<file path="src/rtl/spi_cfg_master_pkg.sv">
// Shared definitions for the SPI configuration master.
//   state_t : FSM state encoding used by spi_cfg_master
//   max2    : elaboration-time helper for sizing counters
package spi_cfg_master_pkg;

  typedef enum logic [2:0] {
    ST_IDLE  = 3'd0,
    ST_SETUP = 3'd1,
    ST_XFER  = 3'd2,
    ST_HOLD  = 3'd3,
    ST_HELD  = 3'd4
  } state_t;

  function automatic int max2(input int a, input int b);
    return (a > b) ? a : b;
  endfunction

endpackage

</file>
<file path="src/rtl/spi_cfg_master_sck_gen.sv">
// Serial clock generator for spi_cfg_master (mode 0, sck idles low).
// Ports:
//   clk        in  system clock
//   rst        in  synchronous active-low reset
//   en         in  run the divider; while low sck is forced low and the divider rearmed
//   sck        out serial clock, each phase CLK_DIV clk cycles
//   rise_pulse out high in the cycle whose closing edge drives sck 0->1
//   fall_pulse out high in the cycle whose closing edge drives sck 1->0
module spi_cfg_master_sck_gen #(
  parameter int CLK_DIV = 4
) (
  input  logic clk,
  input  logic rst,
  input  logic en,
  output logic sck,
  output logic rise_pulse,
  output logic fall_pulse
);

  localparam int DIV_W = (CLK_DIV > 1) ? $clog2(CLK_DIV) : 1;
  localparam logic [DIV_W-1:0] DIV_LD = DIV_W'(CLK_DIV - 1);

  logic [DIV_W-1:0] div_cnt;
  logic             sck_q;
  logic             tc;

  // Down-counter rearmed while disabled, so the first rise after enable
  // lands a full half-period later and mosi gets its setup time.
  assign tc         = (div_cnt == '0);
  assign rise_pulse = en && tc && !sck_q;
  assign fall_pulse = en && tc && sck_q;
  assign sck        = sck_q;

  always_ff @(posedge clk) begin
    if (!rst) begin
      div_cnt <= DIV_LD;
      sck_q   <= 1'b0;
    end else if (!en) begin
      div_cnt <= DIV_LD;
      sck_q   <= 1'b0;
    end else if (tc) begin
      div_cnt <= DIV_LD;
      sck_q   <= ~sck_q;
    end else begin
      div_cnt <= div_cnt - DIV_W'(1);
    end
  end

endmodule

</file>
<file path="src/rtl/spi_cfg_master.sv">
// SPI initiator, mode 0 (CPOL=0, CPHA=0), MSB first, one DATA_W frame per start.
// Optionally keeps ss low after a frame so multi-byte transactions run back to back.
//
// state | meaning
// IDLE  | ss high, waiting for start
// SETUP | ss low, sck low, CS_SETUP cycles before the clock runs
// XFER  | sck running, shifting mosi out and miso in
// HOLD  | sck low, CS_HOLD cycles before done
// HELD  | ss kept low between chained frames, waiting for start
//
// Ports:
//   clk, rst          system clock, synchronous active-low reset
//   start, hold       frame request and keep-ss-low flag (sampled together)
//   tx_data           frame to send, sampled with start
//   busy, done        frame in progress, one-cycle completion pulse
//   rx_data           last received frame, updated with done
//   ss, sck, mosi     SPI outputs; miso SPI input
module spi_cfg_master
  import spi_cfg_master_pkg::*;
#(
  parameter int DATA_W   = 8,
  parameter int CLK_DIV  = 4,
  parameter int CS_SETUP = 2,
  parameter int CS_HOLD  = 2
) (
  input  logic              clk,
  input  logic              rst,
  input  logic              start,
  input  logic              hold,
  input  logic [DATA_W-1:0] tx_data,
  output logic              busy,
  output logic              done,
  output logic [DATA_W-1:0] rx_data,
  output logic              ss,
  output logic              sck,
  output logic              mosi,
  input  logic              miso
);

  localparam int BIT_W = $clog2(DATA_W + 1);
  localparam int PH_W  = $clog2(max2(CS_SETUP, CS_HOLD) + 1);
  localparam logic [PH_W-1:0]  SETUP_LD = PH_W'(CS_SETUP - 1);
  localparam logic [PH_W-1:0]  HOLD_LD  = PH_W'(CS_HOLD - 1);
  localparam logic [BIT_W-1:0] BIT_LAST = BIT_W'(DATA_W);

  state_t             state_q, state_d;
  logic [PH_W-1:0]    ph_cnt_q, ph_cnt_d;
  logic [BIT_W-1:0]   bit_cnt_q, bit_cnt_d;
  logic [DATA_W-1:0]  tx_shift_q, tx_shift_d;
  logic [DATA_W-1:0]  rx_shift_q, rx_shift_d;
  logic [DATA_W-1:0]  rx_data_q, rx_data_d;
  logic               hold_q, hold_d;
  logic               ss_q, ss_d;
  logic               busy_q, busy_d;
  logic               done_q, done_d;
  logic               start_ok;
  logic               sck_en, rise_pulse, fall_pulse;

  // busy stays high through the done cycle, so a start coinciding with done is ignored.
  assign start_ok = start && !busy_q;
  assign sck_en   = (state_q == ST_XFER);

  spi_cfg_master_sck_gen #(
    .CLK_DIV (CLK_DIV)
  ) u_sck_gen (
    .clk        (clk),
    .rst        (rst),
    .en         (sck_en),
    .sck        (sck),
    .rise_pulse (rise_pulse),
    .fall_pulse (fall_pulse)
  );

  always_comb begin
    state_d    = state_q;
    ph_cnt_d   = ph_cnt_q;
    bit_cnt_d  = bit_cnt_q;
    tx_shift_d = tx_shift_q;
    rx_shift_d = rx_shift_q;
    rx_data_d  = rx_data_q;
    hold_d     = hold_q;
    ss_d       = ss_q;
    busy_d     = busy_q;
    done_d     = 1'b0;

    case (state_q)
      ST_IDLE: begin
        busy_d = 1'b0;
        if (start_ok) begin
          state_d  = ST_SETUP;
          ph_cnt_d = SETUP_LD;
          ss_d     = 1'b0;
        end
      end
      ST_SETUP: begin
        if (ph_cnt_q == '0) state_d = ST_XFER;
        else                ph_cnt_d = ph_cnt_q - PH_W'(1);
      end
      ST_XFER: begin
        if (rise_pulse) begin
          rx_shift_d = {rx_shift_q[DATA_W-2:0], miso};
          bit_cnt_d  = bit_cnt_q + BIT_W'(1);
        end
        if (fall_pulse) begin
          // Last fall leaves the final bit on mosi through HOLD.
          if (bit_cnt_q == BIT_LAST) begin
            state_d  = ST_HOLD;
            ph_cnt_d = HOLD_LD;
          end else begin
            tx_shift_d = {tx_shift_q[DATA_W-2:0], 1'b0};
          end
        end
      end
      ST_HOLD: begin
        if (ph_cnt_q == '0) begin
          rx_data_d = rx_shift_q;
          done_d    = 1'b1;
          if (hold_q) begin
            state_d = ST_HELD;
          end else begin
            ss_d    = 1'b1;
            state_d = ST_IDLE;
          end
        end else begin
          ph_cnt_d = ph_cnt_q - PH_W'(1);
        end
      end
      ST_HELD: begin
        busy_d = 1'b0;
        if (start_ok) state_d = ST_XFER;
      end
      default: state_d = ST_IDLE;
    endcase

    if (start_ok && (state_q == ST_IDLE || state_q == ST_HELD)) begin
      tx_shift_d = tx_data;
      hold_d     = hold;
      bit_cnt_d  = '0;
      busy_d     = 1'b1;
    end
  end

  always_ff @(posedge clk) begin
    if (!rst) begin
      state_q    <= ST_IDLE;
      ph_cnt_q   <= '0;
      bit_cnt_q  <= '0;
      tx_shift_q <= '0;
      rx_shift_q <= '0;
      rx_data_q  <= '0;
      hold_q     <= 1'b0;
      ss_q       <= 1'b1;
      busy_q     <= 1'b0;
      done_q     <= 1'b0;
    end else begin
      state_q    <= state_d;
      ph_cnt_q   <= ph_cnt_d;
      bit_cnt_q  <= bit_cnt_d;
      tx_shift_q <= tx_shift_d;
      rx_shift_q <= rx_shift_d;
      rx_data_q  <= rx_data_d;
      hold_q     <= hold_d;
      ss_q       <= ss_d;
      busy_q     <= busy_d;
      done_q     <= done_d;
    end
  end

  // mosi is the registered MSB of the transmit shifter, so it only moves on sck falls.
  assign mosi    = tx_shift_q[DATA_W-1];
  assign ss      = ss_q;
  assign busy    = busy_q;
  assign done    = done_q;
  assign rx_data = rx_data_q;

endmodule

</file>
<file path="config.mk">
export PLATFORM = ihp-sg13g2
export DESIGN_NAME = spi_cfg_master
export DESIGN_NICKNAME = d
export VERILOG_FILES = /design/src/rtl/spi_cfg_master_pkg.sv /design/src/rtl/spi_cfg_master_sck_gen.sv /design/src/rtl/spi_cfg_master.sv
export SDC_FILE = /design/constraint.sdc
export NUM_CORES = 1
export LEC_CHECK = 0
export ABC_AREA = 1
export BUFFER_PORTS_ARGS = -buffer_cell sg13g2_buf_4
export CAP_MARGIN = 25
export CORE_UTILIZATION = 40
export CTS_BUF_LIST = sg13g2_buf_8
export DETAILED_ROUTE_END_ITERATION = 8
export GPL_ROUTABILITY_DRIVEN = 0
export PLACE_DENSITY_LB_ADDON = 0.2
export SLEW_MARGIN = 10
export SYNTH_ARGS = -nofsm -noshare
export SYNTH_HDL_FRONTEND = slang
export SYNTH_SLANG_ARGS = --single-unit
</file>
<file path="constraint.sdc">
create_clock -name clk -period 2.3 [get_ports clk]
set_clock_uncertainty 0.2 [all_clocks]
set_input_delay 0.46 -clock clk [delete_from_list [all_inputs] [get_ports clk]]
set_output_delay 0.46 -clock clk [all_outputs]
set_load 0.1 [all_outputs]
</file>
Word-level counts from Yosys, hierarchy flattened. Cells that the tools add are included.

Register bits after elaboration: 40. Bits of input ports: 13. Output and inout port bits: 13. Word-level logic and storage cells: 84.

Add/sub/neg operators: 3. Eq/ne operators: 14. Muxes and demuxes: 24. Bitwise gates (word level): 3. Reduce and logical (&&, ||, !) cells: 28.

Operators by type and width (number): $mux 8 (4); $mux 3 (7); $ne 2x2->1 const B (8); $pmux 3 s5 (1); $mux 2 (4); $reduce_and 2->1 (4); $reduce_bool 2->1 (4); $eq 3x2->1 const B (2); $mux 1 (6); $pmux 2 s3 (1); $reduce_and 6->1 (1); $reduce_or 2->1 (3); $logic_and 1x1->1 (5); $reduce_and 5->1 (1); $add 4x1->4 const B (1); $eq 4x4->1 const B (1); $logic_not 2->1 (2); $reduce_and 4->1 (1); $sub 2x1->2 const B (2); $eq 3x1->1 const B (1); $eq 3x3->1 const B (1); $logic_not 3->1 (1); $not 1->1 (3); $reduce_and 3->1 (1); 6 further kinds (7).

Logic depth before layout (Yosys ltp). Gate-level depths: netlist (run 1).

Depth after elaboration: 6. Mapped depth: 8. Mapped depth without buffers: 8.

By module. A second synthesis (run 1) with hierarchy kept.

Cell total of the unflattened synthesis: 242. Area, all modules: 3605.2 um^2.

Modules (own cells, without submodules): spi_cfg_master (instances 1, cells each 224, area each 3334.8 um^2, sequential area each 1812.6 um^2); spi_cfg_master_sck_gen (instances 1, cells each 18, area each 270.3 um^2, sequential area each 147.0 um^2).

Least setup slack after synthesis (run 1). Ideal clock, no wire load.

Path type: register to register. From: register busy_q (netlist: busy). To: register bit_cnt_q[0]. Setup time: 0.123 ns. Data arrival time: 1.058 ns. Required time: 1.977 ns. Setup slack: 0.918 ns. Cell stages (with the launch flop): 7. Buffers on the path: 1. Clock period less this slack: 1.382 ns. Path through: dfrbpq_1 -> nor2_1 -> nand2_2 -> buf_2 -> nand2_1 -> a21o_1 -> a21oi_1.

Cells in the longest elaborated chain, start to end: 4.

Ends and longest elaborated chain: from (decl) (RTL line spi_cfg_master.sv:54) `logic busy_q, busy_d;`; from (signal assigned) (RTL line spi_cfg_master.sv:164) `busy_q <= busy_d;`; $logic_not 1->1 (RTL line spi_cfg_master.sv:60) `assign start_ok = start && !busy_q;`; $logic_and 1x1->1 (RTL line spi_cfg_master.sv:60); $logic_and 1x1->1 (RTL line spi_cfg_master.sv:135) `if (start_ok && (state_q == ST_IDLE || state_q == ST_HELD)) begin`; $reduce_or 2->1 (no source line); to (signal assigned) (RTL line spi_cfg_master.sv:158) `bit_cnt_q <= bit_cnt_d;`; to (decl) (RTL line spi_cfg_master.sv:48) `logic [BIT_W-1:0] bit_cnt_q, bit_cnt_d;`.

No other way between the ends. A chain may end at the register's enable or synchronous reset.

Worst setup path after layout (run 1).
From: input port start. To: register tx_shift_q[2].

Cells in the longest elaborated chain, start to end: 4. Elaborated cells on any way between the ends: 7. Those cells by class: 1 x eq/ne; 1 x mux; 5 x reduce/logical.

Ends and longest elaborated chain: from (decl) (RTL line spi_cfg_master.sv:28) `input logic start,`; $logic_and 1x1->1 * (RTL line spi_cfg_master.sv:60); $logic_and 1x1->1 * (RTL line spi_cfg_master.sv:135); $ne 2x1->1 (no source line) / $reduce_bool 2->1 (equally long branches); $reduce_and 3->1 (no source line); to (signal assigned) (RTL line spi_cfg_master.sv:159) `tx_shift_q <= tx_shift_d;`; to (decl) (RTL line spi_cfg_master.sv:49) `logic [DATA_W-1:0] tx_shift_q, tx_shift_d;`.

Mark *: on every way between the ends. The rest lies on a longest branch, timed or not.

==> load_flow_metrics.sql, run 1 <==
INSERT INTO impl_metrics (metric_group, metric, value, unit) VALUES
('run_status', 'run_status', 'finished, final reports clean', ''),
('clocking', 'postCtsSetupBuffers', '0', ''),
('cells_and_area', 'mostFrequentLayoutCells', 'sg13g2_nand2_1, sg13g2_dfrbpq_1, sg13g2_tiehi', ''),
('route', 'drt-total-wl', '5249', 'um'),
('global_route', 'first_pass_grt_wire_length', '9352', 'um'),
('synth', 'synth_seq_cells', '40', ''),
('placement', 'detailedPlacementHpwl', '4041', 'um'),
('clocking', 'cts_root_buffer', 'sg13g2_buf_8', ''),
('power_and_ir_drop', 'sequentialPowerShare', '53.7', '%'),
('timing', 'layout_setup_ws', '0.9151', 'ns'),
('route', 'detailroute.via_count', '1605', ''),
('clocking', 'worst_setup_hold_path_clk_slew', '0.03', 'ns'),
('worst_setup_path', 'crit_path_cell_trace', 'buf_4, inv_1, nor2_1, nand2_2, buf_1, o21ai_1, nand2_1, a21oi_1', ''),
('floorplan', 'start_util', '42.13', '%'),
('worst_setup_path', 'max_stage_delay', '0.17', 'ns'),
('timing', 'report.final.hold_viol_count', '0', ''),
('route', 'wl_per_cell', '16.40', 'um'),
('synth', 'synth.cell_area', '3614', 'um2'),
('timing', 'pins_over_their_fanout_limit', '0', ''),
('timing', 'fmax', '0.7221', 'GHz'),
('global_route', 'via_count_of_the_first_global_routing_pass', '1715', ''),
('floorplan', 'die_area', '16910', 'um2'),
('clocking', 'clk-insertion-delay-late', '0.17', 'ns'),
('synth', 'yosysSeqAreaShare', '54.22', '%'),
('cells_and_area', 'drive_above_1_share', '14.69', '%'),
('timing', 'post-route-period-util', '60.21', '%'),
('timing', 'maxSlewViolCount', '0', ''),
('floorplan', 'floorplan.die.width', '130.1', 'um'),
('power_and_ir_drop', 'swShare', '26.37', '%'),
('worst_setup_path', 'crit_buf_inv', '3', ''),
('worst_setup_path', 'worst_ep_arrival_time', '1.23', 'ns'),
('route', 'drt.antenna.violating_nets', '0', ''),
('worst_setup_path', 'cp_top_family', 'simple AND/OR/NAND/NOR gates', ''),
('route', 'top_signal_layer_used', 'Metal4', ''),
('clocking', 'ctsLongestPathBuffers', '2', ''),
('floorplan', 'fp.coreArea', '8578', 'um2'),
('clocking', 'htree_levels', '3', ''),
('route', 'vias_per_cell', '5.016', ''),
('power_and_ir_drop', 'switchingPower', '549.2', 'uW'),
('timing', 'measured_slew_at_the_worst_slew_check_pin', '0.1758', 'ns'),
('route', 'detailroute.wirelength.metal3', '2659', 'um'),
('clocking', 'cts_tree', 'built', ''),
('synth', 'synthCells', '244', ''),
('placement', 'port_buffers', '25', ''),
('timing', 'setup_total_negative_slack', '0', 'ns'),
('route', 'remaining_drc_errors', '0', ''),
('route', 'detail_route.wirelength.metal2', '2547', 'um'),
('hold_path', 'worstHoldPathType', 'register to register', ''),
('flow_run', 'cap_viol_max_count', '0', ''),
('power_and_ir_drop', 'pwr_density_cell', '466.2', 'nW/um2'),
('power_and_ir_drop', 'pwr-share-comb', '24.4', '%'),
('worst_setup_path', 'critical_path_required', '2.14', 'ns'),
('cells_and_area', 'most_common_cell_after_layout_fill_and_taps_aside', 'sg13g2_nand2_1', ''),
('timing', 'relSlewSlack', '92.99', '%'),
('worst_setup_path', 'critPathCaptureType', 'register', ''),
('floorplan', 'floorplan.tapcells', '0', ''),
('clocking', 'post_cts_resize_count', '0', ''),
('global_route', 'grt_max_degree', '9', ''),
('route', 'wl_metal4', '42', 'um'),
('global_route', 'antenna_found_initial', '0', ''),
('route', 'dr.pass1.iters', '4', ''),
('power_and_ir_drop', 'power.internal', '1.533', 'mW'),
('cells_and_area', 'num-nets-final', '335', ''),
('route', 'dr.first_iter.drc_count', '53', ''),
('global_route', 'grtUsageTotal', '4.827', '%'),
('worst_setup_path', 'cp-start-kind', 'input pin', ''),
('global_route', 'grt_remaining_overflow', '0', ''),
('synth', 'yosysWarningCount', '1', ''),
('worst_setup_path', 'timing.setup.critical_path_class', 'input pin to register', ''),
('synth', 'synth_flop_cell', 'sg13g2_dfrbpq_1', ''),
('placement', 'detailedPlace.worstSlack', '0.7611', 'ns');
## registers in the layout, summed over array words and instances, names as in the netlist
name               count
u_sck_gen.div_cnt      2
rx_data                8
busy                   1
ss                     1
tx_shift_q             8
bit_cnt_q              4
ph_cnt_q               2
u_sck_gen.sck          1
rx_shift_q             8
hold_q                 1
done                   1
state_q                3
## synthesized netlist by cell type (all sizes together) (2+ instances only)
master / number / area (um2)
nand2: 50 / 381.0
dfrbpq: 40 / 1960
inv: 40 / 219.5
a21oi: 31 / 286.7
o21ai: 25 / 226.8
nor2: 19 / 156.0
nand3: 14 / 127.0
buf: 8 / 85.28
nor3: 6 / 61.69
nor2b: 4 / 36.29
nand2b: 3 / 27.22
a21o: 2 / 25.40
## layout make-up
class	instances	area [um2]
tie	40	290.3
multi-input combinational	155	1343
fill	541	4111
sequential	40	1960
inverter	40	219.5
clock buffer	9	212.3
timing repair buffer	36	442.7
## final timing paths
check | slack [ns] | end | cells after the start | start
max | 0.92 | tx_shift_q[2] | 8 | start
min | 0.09 | rx_data[0] | 2 | rx_data[0]
max reg2reg | 0.95 | rx_data[1] | 7 | state_q[0]
min reg2reg | 0.09 | rx_data[0] | 2 | rx_data[0]
## power groups by stage
stage | logic, mW | clock network (mW) | registers (mW)
3_3_place_gp | 0.507 | 0 | 1.13
5_1_grt | 0.571 | 0.496 | 1.13
4_1_cts | 0.509 | 0.472 | 1.12
3_5_place_dp | 0.507 | 0 | 1.13
2_1_floorplan | 0.291 | 0 | 1.23
6_report | 0.508 | 0.456 | 1.12
## worst register-to-register path, stage by stage (launching register included)
cell             delay (ns)
sg13g2_dfrbpq_1        0.23
sg13g2_inv_1           0.07
sg13g2_nor3_2          0.14
sg13g2_nand2_2         0.13
sg13g2_buf_1           0.14
sg13g2_buf_1           0.16
sg13g2_o21ai_1         0.12
sg13g2_a21oi_1         0.05
## per-layer routing
layer / vias up / track usage (%)
Metal5: - / 0
Metal3: 8 / 8.561
Metal2: 675 / 11.01
Metal4: 0 / 0
Metal1: 922 / -
## logic make-up (layout without fill, tap and decap cells)
family	count (synthesis)	count (layout)	share of synthesized area [%]
other	1	40	0.2008
buffers and inverters	48	85	8.434
and+or+nand+nor	96	96	21.84
DFF	40	40	54.22
AOI/OAI and AO/OA	58	58	14.91
xor gates and xnor gates	1	1	0.4016
## per-stage QoR
stage	cells	hold WS, ns	area, um2	utilization [%]	power [mW]
after global placement	311	0.07924	4255	49.60	1.633
after detailed placement	311	0.08174	4255	49.60	1.635
after CTS	320	0.08989	4467	52.07	2.101
after floorplan	283	0.07008	3897	-	1.522
final	320	0.08579	4467	52.07	2.083
after global routing	320	0.1025	4467	52.07	2.196
Note: power is estimated with default switching activity, not from simulation.
==> run 2, diff against run 1 <==
==> constraint.sdc (replaced) <==
create_clock -name clk -period 1.1 [get_ports clk]
set_clock_uncertainty 0.2 [all_clocks]
set_input_delay 0.22 -clock clk [delete_from_list [all_inputs] [get_ports clk]]
set_output_delay 0.22 -clock clk [all_outputs]
set_load 0.1 [all_outputs]
==> run 2 against run 1 <==
  * Routed wire length rose by 10%
  * Clock power up 120%
  * The run now ends with negative setup slack unresolved
  * Die area is the same
  * Largest cell class unchanged
  * Total power increased by 120%
==> load_flow_metrics.sql, run 2 (synthesis results as in run 1) <==
INSERT INTO impl_metrics (metric_group, metric, value, unit) VALUES
('worst_setup_path', 'crit_buf_inv', '2', ''),
('timing', 'pins_over_their_fanout_limit', '0', ''),
('worst_setup_path', 'timing.rr.end', 'bit_cnt_q[0]', ''),
('global_route', 'grt_remaining_overflow', '0', ''),
('global_route', 'grt_most_used_layer', 'Metal2', ''),
('floorplan', 'die_area', '16910', 'um2'),
('global_route', 'via_count_of_the_first_global_routing_pass', '1827', ''),
('power_and_ir_drop', 'total_power', '4.671', 'mW'),
('worst_setup_path', 'r2r_start', 'state_q[1]', ''),
('floorplan', 'fp-row-count', '24', ''),
('route', 'vias_per_cell', '4.718', ''),
('placement', 'port_buffers', '25', ''),
('timing', 'report.final.hold_viol_count', '0', ''),
('timing', 'measured_slew_at_the_worst_slew_check_pin', '0.1771', 'ns'),
('floorplan', 'ioPinCount', '26', ''),
('worst_setup_path', 'critical_path.max_fanout', '4', ''),
('worst_setup_path', 'critPathCaptureType', 'register', ''),
('global_route', 'antenna_found_initial', '0', ''),
('floorplan', 'fp.coreArea', '8578', 'um2'),
('global_route', 'grtUsagemetal2', '12.44', '%'),
('route', 'wl_per_cell', '15.59', 'um'),
('timing', 'layout_min_cycle_time', '1.103', 'ns'),
('timing', 'fmax', '0.9063', 'GHz'),
('power_and_ir_drop', 'power_leakage', '245.1', 'nW'),
('floorplan', 'start_util', '42.13', '%'),
('worst_setup_path', 'worst_ep_arrival_time', '0.95', 'ns'),
('cells_and_area', 'most_common_cell_after_layout_fill_and_taps_aside', 'sg13g2_buf_1', ''),
('run_status', 'violated_checks', 'negative setup slack', ''),
('hold_path', 'worstHoldPathType', 'input pin to register', ''),
('timing', 'finalSetupViolations', '1', ''),
('timing', 'relSlewSlack', '92.94', '%'),
('clocking', 'clk-insertion-delay-late', '0.17', 'ns'),
('placement', 'detailedPlacementHpwl', '4473', 'um'),
('power_and_ir_drop', 'pwr_density_cell', '926.4', 'nW/um2'),
('route', 'drt.antenna.violating_nets', '0', ''),
('worst_setup_path', 'rr_worst_depth', '7', ''),
('worst_setup_path', 'critical_path_required', '0.95', 'ns'),
('worst_setup_path', 'cell_with_the_biggest_individual_delay_on_the_critical_path', 'sg13g2_dfrbpq_1', ''),
('floorplan', 'floorplan.tapcells', '0', ''),
('timing', 'maxSlewViolCount', '0', ''),
('worst_setup_path', 'slack_of_the_worst_reg_to_reg_path', '-0.003', 'ns'),
('clocking', 'ctsLongestPathBuffers', '2', ''),
('hold_path', 'holdCritStartpoint', 'miso', ''),
('timing', 'setup_total_negative_slack', '-0.003350', 'ns'),
('hold_path', 'holdPathStages', '3', ''),
('clocking', 'cts-buffers-inserted', '9', ''),
('worst_setup_path', 'max_stage_delay', '0.21', 'ns'),
('global_route', 'grt_max_degree', '9', ''),
('cells_and_area', 'syn_to_final_growth', '39.51', '%'),
('cells_and_area', 'mostFrequentLayoutCells', 'sg13g2_buf_1, sg13g2_inv_1, sg13g2_tiehi', ''),
('worst_setup_path', 'cp_top_family', 'simple AND/OR/NAND/NOR gates', ''),
('run_status', 'run_status', 'finished with violations', ''),
('worst_setup_path', 'cp-start-kind', 'register', ''),
('timing', 'layout_setup_ws', '-0.003350', 'ns'),
('timing', 'fin_hold_ws', '0.01339', 'ns'),
('floorplan', 'floorplan.die.width', '130.1', 'um'),
('clocking', 'cts_root_buffer', 'sg13g2_buf_8', ''),
('cells_and_area', 'num-nets-final', '381', ''),
('worst_setup_path', 'crit_path_cell_trace', 'nor2_2, nand2_2, buf_1, buf_1, nand2_2, a21o_1, a21oi_1', ''),
('route', 'drt-total-wl', '5798', 'um'),
('clocking', 'htree_levels', '3', ''),
('global_route', 'global_route.usage.metal4', '0', '%'),
('cells_and_area', 'antenna-diode-count', '0', ''),
('hold_path', 'worst_hold_path.endpoint', 'rx_shift_q[0]', ''),
('power_and_ir_drop', 'max-vdd-ir-drop', '0.007171', 'V'),
('cells_and_area', 'final_design_area_no_fill', '5042', 'um2'),
('clocking', 'cts_tree', 'built', ''),
('global_route', 'grt_use_metal3', '8.705', '%'),
('route', 'dr.first_iter.drc_count', '102', ''),
('clocking', 'worst_setup_hold_path_clk_slew', '0.03', 'ns'),
('worst_setup_path', 'timing.setup.critical_path_class', 'register to register', ''),
('cells_and_area', 'drive_above_1_share', '22.58', '%'),
('timing', 'rsz0062_at_grt', 'yes', ''),
('route', 'detailroute.via_count', '1755', ''),
('global_route', 'first_pass_grt_wire_length', '9914', 'um'),
('timing', 'post-route-period-util', '100.3', '%'),
('route', 'dr.pass1.iters', '4', ''),
('clocking', 'cts_hold_repair.buffers', '0', ''),
('placement', 'placed_cell_area', '4601', 'um2'),
('clocking', 'cts.sink_count', '40', ''),
('global_route', 'grtUsageTotal', '5.175', '%'),
('route', 'remaining_drc_errors', '0', ''),
('flow_run', 'cap_viol_max_count', '0', ''),
('floorplan', 'floorplan.die.height', '130.1', 'um');
-- run 2: cell types whose count changed in the layout (fill, tap and decap cells not counted), sizes merged --
cell | before | now
inv | 40 | 46
buf | 45 | 91
-- run 2: worst register-to-register path, stage by stage, from the launching register on --
cell and delay (ns):
sg13g2_dfrbpq_1 0.21, sg13g2_nor2_2 0.07, sg13g2_nand2_2 0.06, sg13g2_buf_1 0.08, sg13g2_buf_1 0.10, sg13g2_nand2_2 0.08, sg13g2_a21o_1 0.12, sg13g2_a21oi_1 0.06
-- run 2: metal layers --
metal,routed length [um],share of wire [%],vias to the layer above
Metal5,0,0,-
Metal4,111,1.9,0
Metal3,2657,46,19
Metal2,3029,52,713
Metal1,-,-,1023
-- run 2: final cells by class --
class,instances,area [um2]
fillers,504,3536
flip-flops and latches,40,1969
multi-input cells,155,1419
repair buffers,82,892.7
tie cells,40,290.3
inverters,40,226.8
clock buffers,9,212.3
clock inverters,6,32.66
-- run 2: what timing repair did --
action	in CTS	in global routing
pin swaps	6	6
setup buffers	6	3
setup endpoints to repair	19	30
resized for setup	4	17
-- run 2: how the worst max path moves through the flow --
stage	to	cells after the start	startpoint
4_1_cts	tx_shift_q[1]	7	state_q[0]
3_5_place_dp	tx_shift_q[6]	10	start
3_3_place_gp	tx_shift_q[6]	10	start
2_1_floorplan	bit_cnt_q[0]	6	busy
5_1_grt	tx_shift_q[7]	7	state_q[0]
6_report	bit_cnt_q[0]	7	state_q[1]
-- run 2: where the power goes --
part	total, mW	switching [mW]	internal (mW)
combinational	1.32	0.800	0.520
sequential	2.34	0.0857	2.25
clock	1.01	0.396	0.617
total	4.67	1.28	3.39
-- run 2: stage by stage --
| step | util [%] | setup WS, ns | std cells |
|---|---|---|---|
| after floorplan | - | -0.01769 | 283 |
| after global placement | 53.55 | -0.07733 | 347 |
| after detailed placement | 53.64 | -0.09517 | 348 |
| after CTS | 57.34 | -0.003910 | 369 |
| after global routing | 58.78 | -0.09255 | 372 |
| final | 58.78 | -0.003350 | 372 |
==> run 3, diff against run 2 <==
--- a/config.mk
+++ b/config.mk
@@ -12,6 +12,7 @@
 export CTS_BUF_LIST = sg13g2_buf_8
 export DETAILED_ROUTE_END_ITERATION = 8
 export GPL_ROUTABILITY_DRIVEN = 0
+export GPL_TIMING_DRIVEN = 0
 export PLACE_DENSITY_LB_ADDON = 0.2
 export SLEW_MARGIN = 10
 export SYNTH_ARGS = -nofsm -noshare
==> run 3 against run 2 <==
  * The flow still finishes with violations (negative setup slack)
  * Setup slack lost 0.15 ns
  * Clock power is essentially flat
  * Critical path type unchanged
  * Largest cell class unchanged
  * Critical path depth grew 1
  * Highest routed layer unchanged
  * Largest power group unchanged
  * Non-clock buffer count up 22
  * Maximum frequency down 12%
  * Combinational power is 33% higher
==> load_flow_metrics.sql, run 3 (synthesis results as in run 1) <==
INSERT INTO impl_metrics (metric_group, metric, value, unit) VALUES
('route', 'wl_per_cell', '18.48', 'um'),
('worst_setup_path', 'crit_path_frequent_cell', 'sg13g2_buf_2', ''),
('clocking', 'ctsLongestPathBuffers', '2', ''),
('power_and_ir_drop', 'pwr-share-comb', '34.1', '%'),
('worst_setup_path', 'cell_with_the_biggest_individual_delay_on_the_critical_path', 'sg13g2_dfrbpq_2', ''),
('worst_setup_path', 'critPathCaptureType', 'register', ''),
('worst_setup_path', 'max_stage_delay', '0.20', 'ns'),
('global_route', 'grt_max_degree', '9', ''),
('floorplan', 'floorplan.die.width', '130.1', 'um'),
('route', 'detailroute.via_count', '1939', ''),
('timing', 'layout_setup_ws', '-0.1582', 'ns'),
('floorplan', 'fp-row-count', '24', ''),
('clocking', 'htree_levels', '3', ''),
('clocking', 'worst_setup_hold_path_clk_slew', '0.03', 'ns'),
('route', 'drt-total-wl', '7283', 'um'),
('clocking', 'cts-buffers-inserted', '9', ''),
('floorplan', 'floorplan.die.height', '130.1', 'um'),
('hold_path', 'holdPathStages', '3', ''),
('timing', 'pins_over_their_fanout_limit', '0', ''),
('timing', 'report.final.hold_viol_count', '0', ''),
('cells_and_area', 'register_area', '1974', 'um2'),
('cells_and_area', 'antenna-diode-count', '0', ''),
('power_and_ir_drop', 'power.internal', '3.685', 'mW'),
('global_route', 'grt_most_used_layer', 'Metal2', ''),
('worst_setup_path', 'critical_path.max_fanout', '8', ''),
('global_route', 'antenna_found_initial', '0', ''),
('timing', 'relSlewSlack', '91.15', '%'),
('global_route', 'grtUsagemetal2', '16.05', '%'),
('route', 'dr.first_iter.drc_count', '87', ''),
('timing', 'maxSlewViolCount', '0', ''),
('worst_setup_path', 'critical_path_required', '0.94', 'ns'),
('timing', 'measured_slew_at_the_worst_slew_check_pin', '0.2218', 'ns'),
('flow_run', 'cap_viol_max_count', '0', ''),
('hold_path', 'worstHoldPathType', 'input pin to register', ''),
('timing', 'finalSetupViolations', '33', ''),
('worst_setup_path', 'timing.setup.critical_path_class', 'register to register', ''),
('clocking', 'cts.sink_count', '40', ''),
('power_and_ir_drop', 'swShare', '28.18', '%'),
('cells_and_area', 'syn_to_final_growth', '53.82', '%'),
('clocking', 'clk-insertion-delay-late', '0.17', 'ns'),
('timing', 'fin_hold_ws', '0.01144', 'ns'),
('clocking', 'cts_root_buffer', 'sg13g2_buf_8', ''),
('cells_and_area', 'multi_input_area', '1531', 'um2'),
('power_and_ir_drop', 'max-vdd-ir-drop', '0.01371', 'V'),
('floorplan', 'start_util', '42.13', '%'),
('timing', 'setup_total_negative_slack', '-2.036', 'ns'),
('global_route', 'via_count_of_the_first_global_routing_pass', '2003', ''),
('cells_and_area', 'fillCellCount', '446', ''),
('route', 'vias_per_cell', '4.921', ''),
('route', 'remaining_drc_errors', '0', ''),
('timing', 'post-route-period-util', '114.4', '%'),
('cells_and_area', 'num-nets-final', '403', ''),
('floorplan', 'fp.coreArea', '8578', 'um2'),
('cells_and_area', 'most_common_cell_after_layout_fill_and_taps_aside', 'sg13g2_buf_1', ''),
('power_and_ir_drop', 'switchingPower', '1.446', 'mW'),
('worst_setup_path', 'cp-start-kind', 'register', ''),
('timing', 'layout_min_cycle_time', '1.258', 'ns'),
('power_and_ir_drop', 'sequentialPowerShare', '45.9', '%'),
('power_and_ir_drop', 'power_leakage', '227.0', 'nW'),
('route', 'drt.antenna.violating_nets', '0', ''),
('floorplan', 'floorplan.tapcells', '0', ''),
('run_status', 'violated_checks', 'negative setup slack', ''),
('floorplan', 'ioPinCount', '26', ''),
('placement', 'port_buffers', '24', ''),
('global_route', 'grt_use_metal3', '9.362', '%'),
('global_route', 'first_pass_grt_wire_length', '11690', 'um'),
('global_route', 'grtUsageTotal', '6.138', '%'),
('placement', 'detailedPlacementHpwl', '4583', 'um'),
('global_route', 'grt_remaining_overflow', '0', ''),
('cells_and_area', 'drive_above_1_share', '32.49', '%'),
('clocking', 'cts_hold_repair.buffers', '0', ''),
('clocking', 'cts_tree', 'built', ''),
('floorplan', 'die_area', '16910', 'um2'),
('timing', 'rsz0062_at_grt', 'yes', ''),
('timing', 'fmax', '0.7948', 'GHz'),
('global_route', 'global_route.usage.metal4', '0', '%'),
('power_and_ir_drop', 'clock_power_share', '20.0', '%'),
('worst_setup_path', 'rr_worst_depth', '8', ''),
('worst_setup_path', 'worst_ep_arrival_time', '1.10', 'ns'),
('power_and_ir_drop', 'pwr_density_cell', '923.0', 'nW/um2'),
('route', 'dr.pass1.iters', '4', ''),
('cells_and_area', 'mostFrequentLayoutCells', 'sg13g2_buf_1, sg13g2_tiehi, sg13g2_inv_1', ''),
('run_status', 'run_status', 'finished with violations', ''),
('worst_setup_path', 'crit_path_cell_trace', 'buf_2, nand2_2, nor2_2, buf_2, inv_4, buf_16, o21ai_1, a21oi_1', '');
[run 3: cell count changes in the layout (fill, tap and decap cells not counted), moves of 2 or more]
cell             previous run  this run
sg13g2_a21oi_1             28        18
sg13g2_a21oi_2              3        13
sg13g2_buf_1               45        55
sg13g2_buf_2                3        13
sg13g2_nand2_1             36        26
sg13g2_nand2_2             14        24
sg13g2_buf_16               0         6
sg13g2_buf_4               29        24
sg13g2_inv_1               43        38
sg13g2_inv_2                2         6
sg13g2_dfrbpq_1            35        32
sg13g2_dfrbpq_2             5         8
sg13g2_nor3_1               3         1
sg13g2_nor3_2               3         5
[run 3: through the flow]
step	area, um2	cells	worst slack (ns)	utilization [%]	power [mW]
final	5559	394	-0.1582	64.81	5.131
after global placement	4291	307	-0.1246	50.02	3.456
after CTS	5180	376	-0.06918	60.38	4.903
after global routing	5559	394	-0.2231	64.81	5.412
after detailed placement	4356	316	-0.3360	50.78	3.493
after floorplan	3943	283	-0.01769	-	3.218
[run 3: power groups by stage]
stage	Sequential, mW	Combinational [mW]	Clock [mW]
2_1_floorplan	2.58	0.637	0
3_3_place_gp	2.36	1.10	0
3_5_place_dp	2.37	1.13	0
4_1_cts	2.36	1.50	1.05
5_1_grt	2.37	1.93	1.11
6_report	2.35	1.75	1.02
[run 3: repair_timing]
action	CTS	global route
setup endpoints to repair	32	36
resized for setup	54	37
setup buffers	45	32
pin swaps	21	26
[run 3: layer usage]
metal   part of all wire (%)  up-vias  routed length [um]
Metal5                     0        -                   0
Metal3                    43       27                3117
Metal4                   2.4        0                 177
Metal2                    55      850                3989
Metal1                     -     1062                   -
[run 3: cell type report]
| cell class | instances | area share [%] |
|---|---|---|
| Buffer | 8 | 2.611 |
| Clock buffer | 9 | 3.819 |
| Clock inverter | 6 | 0.5875 |
| Inverter | 40 | 4.308 |
| Multi-Input combinational cell | 155 | 27.55 |
| Sequential cell | 40 | 35.51 |
| Tie cell | 40 | 5.222 |
| Timing Repair Buffer | 96 | 20.40 |
[run 3: critical path, delay by kind of cell (launching register included)]
| family | cells | cell delay [ns] |
|---|---|---|
| AND/OR/NAND/NOR | 2 | 0.19 |
| buffers and inverters | 4 | 0.33 |
| flip-flops | 1 | 0.20 |
| AO/OA/AOI/OAI | 2 | 0.21 |
[run 3: final timing paths]
| kind | from | endpoint | slack (ns) |
|---|---|---|---|
| hold reg to reg | rx_data[6] | rx_data[6] | 0.09 |
| hold / removal | miso | rx_shift_q[0] | 0.01 |
| setup / recovery | state_q[1] | rx_shift_q[1] | -0.16 |
| setup reg to reg | state_q[1] | rx_shift_q[1] | -0.16 |
